<file path="config.mk">
export PLATFORM = asap7
export DESIGN_NAME = vram_access_timer
export DESIGN_NICKNAME = d
export VERILOG_FILES = /design/src/rtl/vram_model_pkg.sv /design/src/rtl/vram_access_timer.sv
export SDC_FILE = /design/constraint.sdc
export NUM_CORES = 1
export LEC_CHECK = 0
export BUFFER_PORTS_ARGS = -buffer_cell BUFx2_ASAP7_75t_R
export CAP_MARGIN = 10
export CORE_MARGIN = 0.75
export CORE_UTILIZATION = 50
export CORNER = TC
export DETAILED_ROUTE_END_ITERATION = 10
export PLACE_DENSITY = 0.94
export SYNTH_ARGS = -nofsm -noshare
export SYNTH_HDL_FRONTEND = slang
export SYNTH_SLANG_ARGS = --single-unit
</file>
<file path="constraint.sdc">
# times in ps, capacitances in fF
create_clock -name clk -period 320 [get_ports clk]
set_input_delay 64 -clock clk [delete_from_list [all_inputs] [get_ports clk]]
set_output_delay 64 -clock clk [all_outputs]
set_load 5 [all_outputs]
</file>
<file path="src/rtl/vram_model_pkg.sv">
// Shared types and constants for the clocked video-RAM model.
// FSM state encoding, error counter sizing and counter width helper.
package vram_model_pkg;

    typedef enum logic [2:0] {
        IDLE,
        RD_ACC,
        RD_VALID,
        WR_ACC,
        WR_DONE
    } state_t;

    localparam int ERR_CNT_W = 8;
    localparam logic [ERR_CNT_W-1:0] ERR_CNT_MAX = '1;

    function automatic int cnt_width(input int rd_lat, input int wr_lat);
        int m;
        m = (rd_lat > wr_lat) ? rd_lat : wr_lat;
        return $clog2(m + 1);
    endfunction

endpackage

</file>
<file path="src/rtl/vram_access_timer.sv">
// Latched access address plus restart/increment cycle counter.
// Shared by the read and write paths of the video-RAM model.
module vram_access_timer
    import vram_model_pkg::*;
#(
    parameter int ADDR_W = 15,
    parameter int CNT_W  = 2
) (
    input  logic              clk,
    input  logic              rst_n,
    input  logic              load,
    input  logic              inc,
    input  logic [ADDR_W-1:0] addr_in,
    output logic [ADDR_W-1:0] addr,
    output logic [CNT_W-1:0]  cnt
);

    // Load restarts the count at 1 on a new address; inc extends it.
    always_ff @(posedge clk) begin
        if (!rst_n) begin
            addr <= '0;
            cnt  <= '0;
        end else if (load) begin
            addr <= addr_in;
            cnt  <= CNT_W'(1);
        end else if (inc) begin
            cnt  <= cnt + CNT_W'(1);
        end
    end

endmodule

</file>
## Yosys cells after proc, flatten, opt, wreduce, memory -nomap -nowiden

Cells that the tools add are included.

| storage, ports and cells | value |
|---|---|
| bits in registers | 17 |
| word-level logic and storage cells | 9 |
| bits of input ports | 19 |
| output and inout bits | 17 |

| cells by class | value |
|---|---|
| mux-type cells | 2 |
| add/sub/neg operators | 1 |
| reductions and logical operators | 2 |
| bitwise gates (word level) | 1 |

Operators with widths:

| kind | number |
|---|---|
| $add 2x1->2 const B | 1 |
| $mux 1 | 2 |
| $reduce_bool 2->1 | 1 |
| $reduce_or 2->1 | 1 |
| $not 1->1 | 1 |

## Depth between registers and ports, before layout

Gate-level depths: netlist (run 1).

| logic depth | value |
|---|---|
| depth after elaboration | 3 |
| depth in mapped cells | 4 |

## Worst setup path before layout (run 1)

Ideal clock, no wire load.

| path | value |
|---|---|
| path kind | register to register |
| from | reg cnt[1] |
| to | reg cnt[1] |
| path slack | 162.4 ps |
| arrival | 137.2 ps |
| clock period less this slack | 157.6 ps |
| stages on the path, launching flop included | 4 |
| path through | DFFHQNx1 > INVx1 > AO21x1 > AND4x2 |

| on the way | value |
|---|---|
| longest elaborated chain between the ends | 1 |

Ends and longest elaborated chain:

| item | line | source |
|---|---|---|
| start: declaration | vram_access_timer.sv:15 | `output logic [CNT_W-1:0] cnt` |
| start signal: assignment | vram_access_timer.sv:27 | `cnt <= cnt + CNT_W'(1);` |
| $add 2x1->2 | vram_access_timer.sv:27 |  |

Every way passes these cells.
A chain may end at the register's enable or synchronous reset.

## Final worst setup path (run 1)

| path | value |
|---|---|
| from | reg cnt[0] |
| to | out cnt[0] |

No word-level cell between the ends.

==> summary.md, run 1 <==
| Metric | Value |
|---|---|
| Yosys cell types | 14 |
| Clk_skew | 2.91 ps |
| Depth of the CTS H-tree | 1 |
| Root Driver | BUFx2 |
| Proportion of layout cells with a drive suffix above 1 | between 50% and 60% |
| CTS Hold Buffers Added | 0 |
| Crit end category | primary output |
| Leak | slightly above 10 nW |
| Type of element launching the critical path | register |
| Min-Delay Endpoint | cnt[0] |
| WP data required | 256 ps |
| Final Hold Vio Count | 0 |
| Gr usage total | approximately 6.7% |
| Total number of placement rows | 16 |
| Fmax | 4.55 GHz |
| CP peak stage delay | 67 ps |
| Warnings from Yosys | 1 |
| Vias | between 700 and 800 |
| Net Count, Synth | 94 |
| Core Region | ~19 um2 |
| Avg Cell Area, Syn | 0.134 um2 |
| Slew headroom | 78.7% |
| Reg-to-reg endpoint | cnt[1] |
| Worst-Skew Late Latency | 44 ps |
| CP Class | register to primary output |
| Sw Pwr | 38.2 uW |
| Seq pwr share | a little over half |
| Crit path max fanout | 3 |
| Pwr Total | 131 uW |
| Top Ports | 36 |
| DP HPWL | 138 um |
| # diodes | 0 |
| Dominant cell type by area after synthesis | DFFHQNx1 |
| GRT overflow | 0 |
| Final worst path period need | 220 ps |
| Period utilisation layout | around two thirds |
| Worst path buffer plus inverter count | 2 |
| Post-CTS Setup Bufs | 0 |
| Logic pwr share | 22.4% |
| Routed wire per std cell | 1.23 um |
| Post-Route WL | 175 um |
| Clk slew on worst S/H paths | between 20 and 30 ps |
| RSZ-0062 raised after global routing | false |
| Commonest cells after routing, fill and taps aside | BUFx2, INVx1, DFFHQNx1 |
| Clock Power Share | between 20% and 30% |
| Worst VDD drop | around 3200 uV |
| FF+latch count, synth | 17 |
| CP cell instances | INVx2, BUFx2 |
| Post-Place Cell Area | 12.9 um2 |
| Worst hold stages | 2 |
| Nets@finish | 130 |
| Pint | 92.8 uW |
| Initial DRC Count | 55 |
| Initial Util | ~52% |
| Sw Share | 29.1% |
| Worst-margin pin slew | 68.3 ps |
| Die Wd | 5.98 um |
| Register-to-register setup slack | 173 ps |
| Pin count of the biggest net entering global routing | 32 |
| CTS Buffer Depth | 2 |
| Gp weighted congestion | 0.500 |
| Worst flop-to-flop path startpoint | cnt[0] |
| TritonCTS Buffers | 3 |
| Most common cell after layout, fill and taps aside | BUFx2 |
| # clock sinks | 17 |
| Vias in the first global route | 771 |
| Slowest CP cell | DFFHQNx1 |
| Setup violators final | 0 |
| Register area share after synthesis | about half |
| Number of cells on the worst reg-to-reg path | 3 |
| Final Max Slew Viols | 0 |
| Drc violations | 0 |
| Hold Path Class | input pin to register |
| Height of the die | 5.98 um |
| ANT nets after route | 0 |
| First-pass GRT wire length | 294 um |
| Max-Cap Viols | 0 |
| Port bufs | 35 |
| Status | finished clean |
| CTS tree | built |
| Synth-to-Final Area Change | 32.2% |
| Synthesized area | 10.0 um2 |
| Top delay family on crit path | flip-flops |
| Synth top area share | 49.5% |
| Largest cells by area after synthesis | DFFHQNx1, OA211x2, NAND2x1, INVx1, BUFx12f |
| Fin Setup TNS | 0 ps |
| Hold Startpoint | load |
| DR vias/cell | 5.30 |
| Post-cts sizing count | 0 |
| Worst Path Arrival | 156 ps |
| Post-route cell area | 13.2 um2 |
| Die area | approximately 36 um2 |
| DR pass1 iterations | 2 |
| Power Density | 9890 nW/um2 |
| Syn Inst Count | 75 |
state kept, by name (all words and copies together), names as in the netlist:
register and cells:
cnt 2, addr 15
how the worst max path moves through the flow:
stage | from | to | slack, ps | depth (start not counted)
floorplan | cnt[1] | cnt[1] | 162 | 3
global placement | load | cnt[1] | 139 | 3
detailed placement | load | addr[10] | 136 | 4
CTS | cnt[0] | cnt[0] | 101 | 2
global route | cnt[0] | cnt[0] | 95 | 2
finish | cnt[0] | cnt[0] | 100 | 2
routing by layer:
metal,GRT usage [%],share of wire [%],routed length (um),vias up
M1,-,-,-,306
M2,12.3,33,58,369
M3,12.3,45,79,55
M4,3.33,11,20,23
M5,5.51,9.7,17,0
M6,0,0,0,0
M7,0,0,0,-
power groups by stage:
stage	clock network (mW)	logic [mW]	registers [mW]
final	0.0318	0.0293	0.0699
after global routing	0.0340	0.0307	0.0702
after CTS	0.0319	0.0295	0.0700
after detailed placement	0	0.0294	0.0725
after global placement	0	0.0289	0.0724
after floorplan	0	0.0214	0.0721
synthesized netlist by cell type:
cell type and n:
BUFx6f 1, INVx4 1, AO21x1 1, XNOR2x2 1
INVx2 1, INVx1 17, NAND2x1 15, AND4x2 1
OA21x2 1, BUFx12f 1, OA211x2 15, DFFHQNx1 17
OR3x1 1, BUFx2 2
cell type report:
class | count | area (um2)
fillers | 112 | 5.89
flip-flops and latches | 17 | 4.96
multi-input cells | 35 | 3.62
repair buffers | 35 | 2.55
well taps | 32 | 0.933
inverters | 19 | 0.889
clock buffers | 4 | 0.292
logic make-up (layout without fill, tap and decap cells):
kind of cell | count (synthesis) | after routing | share of synthesized area (%)
and+or+nand+nor | 17 | 17 | 15.1
AOI/OAI and AO/OA | 17 | 17 | 19.4
DFF | 17 | 17 | 49.5
xor gates and xnor gates | 1 | 1 | 1.60
buffers and inverters | 23 | 58 | 14.4
stage by stage:
stage | setup WS, ps | std cells | util [%] | hold WS (ps)
after floorplan | 162 | 75 | - | 74.9
after global placement | 139 | 138 | 67.7 | 82.7
after detailed placement | 136 | 138 | 67.7 | 83.1
after CTS | 101 | 142 | 69.2 | 44.7
after global routing | 95.1 | 142 | 69.2 | 43.7
final | 100 | 142 | 69.2 | 44.6
Power figures use the tool's default switching activity.
==> run 2, diff against run 1 <==
ABC_AREA = 1   (was unset)
CORE_UTILIZATION = 43   (was 50)
PLACE_DENSITY = 0.85   (was 0.94)
clock period = 200 ps   (was 320 ps; I/O delays follow)
==> summary.md, run 2 <==
| Metric | Value |
|---|---|
| Status | finished clean |
| GRT overflow | 0 |
| XOR/XNOR share of the synthesized area | 1.39% |
| Initial Util | 46.3% |
| Depth of the CTS H-tree | 1 |
| Post-CTS Setup Bufs | 0 |
| Leak | roughly 10 nW |
| Placed cells | 145 |
| Area fraction in compound gates after synthesis | 25.3% |
| CTS tree | built |
| Die Wd | between 6 and 7 um |
| Worst-Skew Late Latency | roughly 44 ps |
| Hold Startpoint | rst_n |
| Ys async rst share | 0% |
| Final Hold Vio Count | 0 |
| Vias in the first global route | 772 |
| Post-route cell area | 14.7 um2 |
| Biggest regs | addr (15), cnt (2) |
| Fin Setup TNS | 0 ps |
| Pin count of the biggest net entering global routing | 32 |
| Register area share after synthesis | 43.0% |
| Final Max Slew Viols | 0 |
| Die area | 44.6 um2 |
| Post-cts sizing count | 0 |
| Largest cells by area after synthesis | DFFHQNx1, AOI211x1, NOR2x1, INVx1, NOR2x2 |
| Sw Share | a little under a third |
| Worst VDD drop | around 5800 uV |
| Post-Route WL | 178 um |
| Routed wire per std cell | roughly 1.2 um |
| Port bufs | 35 |
| Slew headroom | 71.4% |
| First-pass GRT wire length | about 320 um |
| Pre-CTS setup slack | 35.0 ps |
| Fmax | about 5.2 GHz |
| RSZ-0062 raised after global routing | false |
| CTS Hold Buffers Added | 0 |
| Finished Layout Cells | about 150 |
| Worst-margin pin slew | approximately 92 ps |
| Clk slew on worst S/H paths | 29 ps |
| Syn Inst Count | 77 |
| Crit path max fanout | 2 |
| Seq pwr share | 53.1% |
| Commonest cells after routing, fill and taps aside | BUFx2, DFFHQNx1, INVx1 |
| Register-to-register setup slack | 67 ps |
| Slowest CP cell | DFFHQNx1 |
| DP HPWL | 143 um |
| Clock Power Share | between 20% and 30% |
| Worst Path Arrival | 152 ps |
| Setup ws final | about 8 ps |
| Height of the die | roughly 6.7 um |
| Initial DRC Count | 9 |
| Min-Delay Endpoint | addr[2] |
| WP data required | 160 ps |
| Proportion of layout cells with a drive suffix above 1 | between 40% and 50% |
| Biggest register | addr |
| CP cell instances | INVx2, BUFx2 |
| Pwr Total | 210 uW |
| Hold_ws | 10.9 ps |
| Post-synth top cells | DFFHQNx1, INVx1, AOI211x1 |
| Reg-to-reg endpoint | cnt[1] |
| FILL cells | 139 |
| Avg Cell Area, Syn | 0.150 um2 |
| Vias | 734 |
| Synthesized area | 11.5 um2 |
| Adder-cell share of the synthesized area | 0% |
| Gp weighted congestion | 0.479 |
| TritonCTS Buffers | 3 |
| Period utilisation layout | 96.0% |
| Most common cell after layout, fill and taps aside | BUFx2 |
| Crit end category | primary output |
| DR vias/cell | 4.93 |
| CP Class | register to primary output |
| Clk_skew | 0.0552 ps |
| CP peak stage delay | 64 ps |
| Pint | roughly 150 uW |
| Worst hold stages | 3 |
| Drc violations | 0 |
| Number of flip-flops in the largest register | 15 |
| DR pass1 iterations | 2 |
| Net Count, Synth | 96 |
| Nets@finish | 133 |
| Power Density | 14,300 nW/um2 |
| Max-Cap Viols | 0 |
| Warnings from Yosys | 1 |
| Logic pwr share | 23.2% |
| Gr usage total | 5.74% |
| Worst flop-to-flop path startpoint | cnt[0] |
| CTS Buffer Depth | 2 |
| Root Driver | BUFx2 |
| Core Region | 24.9 um2 |
| FF+latch count, synth | 17 |
| Type of element launching the critical path | register |
| Final worst path period need | between 150 and 200 ps |
| Main combinational cell family by area after synthesis | compound AO/OA/AOI/OAI gates |
| Dominant cell type by area after synthesis | DFFHQNx1 |
| Post-Place Cell Area | 14.4 um2 |
| Dominant synthesized flop cell | DFFHQNx1 |
| Yosys cell types | 16 |
| Synth-to-Final Area Change | 27.2% |
| Number of cells on the worst reg-to-reg path | 4 |
| ANT nets after route | 0 |
| # diodes | 0 |
| Setup violators final | 0 |
| Simple-gate share of the synthesized area | 15.2% |
| # clock sinks | 17 |
| Sw Pwr | around 65 uW |
| Synth top area share | ~43% |
| Utilization after layout | about three fifths |
| Most frequent cell after synthesis | DFFHQNx1 |
| Hold Path Class | input pin to register |
| Top Ports | 36 |
| Total number of placement rows | 18 |
## run 2: cell types whose count changed after synthesis, moves of 2 or more
| cell | previous run | this run |
|---|---|---|
| OA211x2 | 15 | 0 |
| AOI211x1 | 0 | 14 |
| NAND2x1 | 15 | 1 |
| NOR2x1 | 0 | 13 |
| NOR2x2 | 0 | 3 |
| AOI21x1 | 0 | 2 |
| BUFx2 | 2 | 0 |
| OAI21x1 | 0 | 2 |
## run 2: worst max-delay path by stage
stage / end / slack (ps) / start / cells after the start
6_report: cnt[0] / 8 / cnt[0] / 2
4_1_cts: cnt[0] / 6 / cnt[0] / 2
3_3_place_gp: addr[13] / 38 / load / 4
5_1_grt: cnt[0] / 3 / cnt[0] / 2
2_1_floorplan: cnt[1] / 54 / cnt[0] / 4
3_5_place_dp: addr[8] / 35 / load / 4
## run 2: power by group through the flow
stage	clock network, mW	logic, mW	registers, mW
6_report	0.0500	0.0487	0.112
5_1_grt	0.0531	0.0515	0.112
4_1_cts	0.0506	0.0493	0.112
3_5_place_dp	0	0.0491	0.116
3_3_place_gp	0	0.0485	0.116
2_1_floorplan	0	0.0365	0.115
## run 2: kinds of logic after synthesis
| logic type | after synthesis |
|---|---|
| buffers and inverters | 23 |
| XOR/XNOR | 1 |
| AO/OA/AOI/OAI | 18 |
| flip-flops | 17 |
| AND/OR/NAND/NOR | 18 |
## run 2: layout make-up
class	instances	area [um2]	area share, %
Clock buffer	4	0.292	1.99
Inverter	19	0.904	6.16
Multi-Input combinational cell	37	4.83	32.9
Sequential cell	17	4.96	33.8
Tap cell	36	1.05	7.16
Timing Repair Buffer	36	2.64	18.0
## run 2: critical path: cells and delay by family (launching register included)
kind	cells	cell delay (ps)
buf+inv	2	44
flops	1	64
## run 2: metal layers
metal / track usage (%) / wire length [um]
M2: 11.3 / 69
M3: 10.9 / 74
M4: 2.64 / 16
M5: 3.45 / 18
M6: 0 / 0
M7: 0 / 0
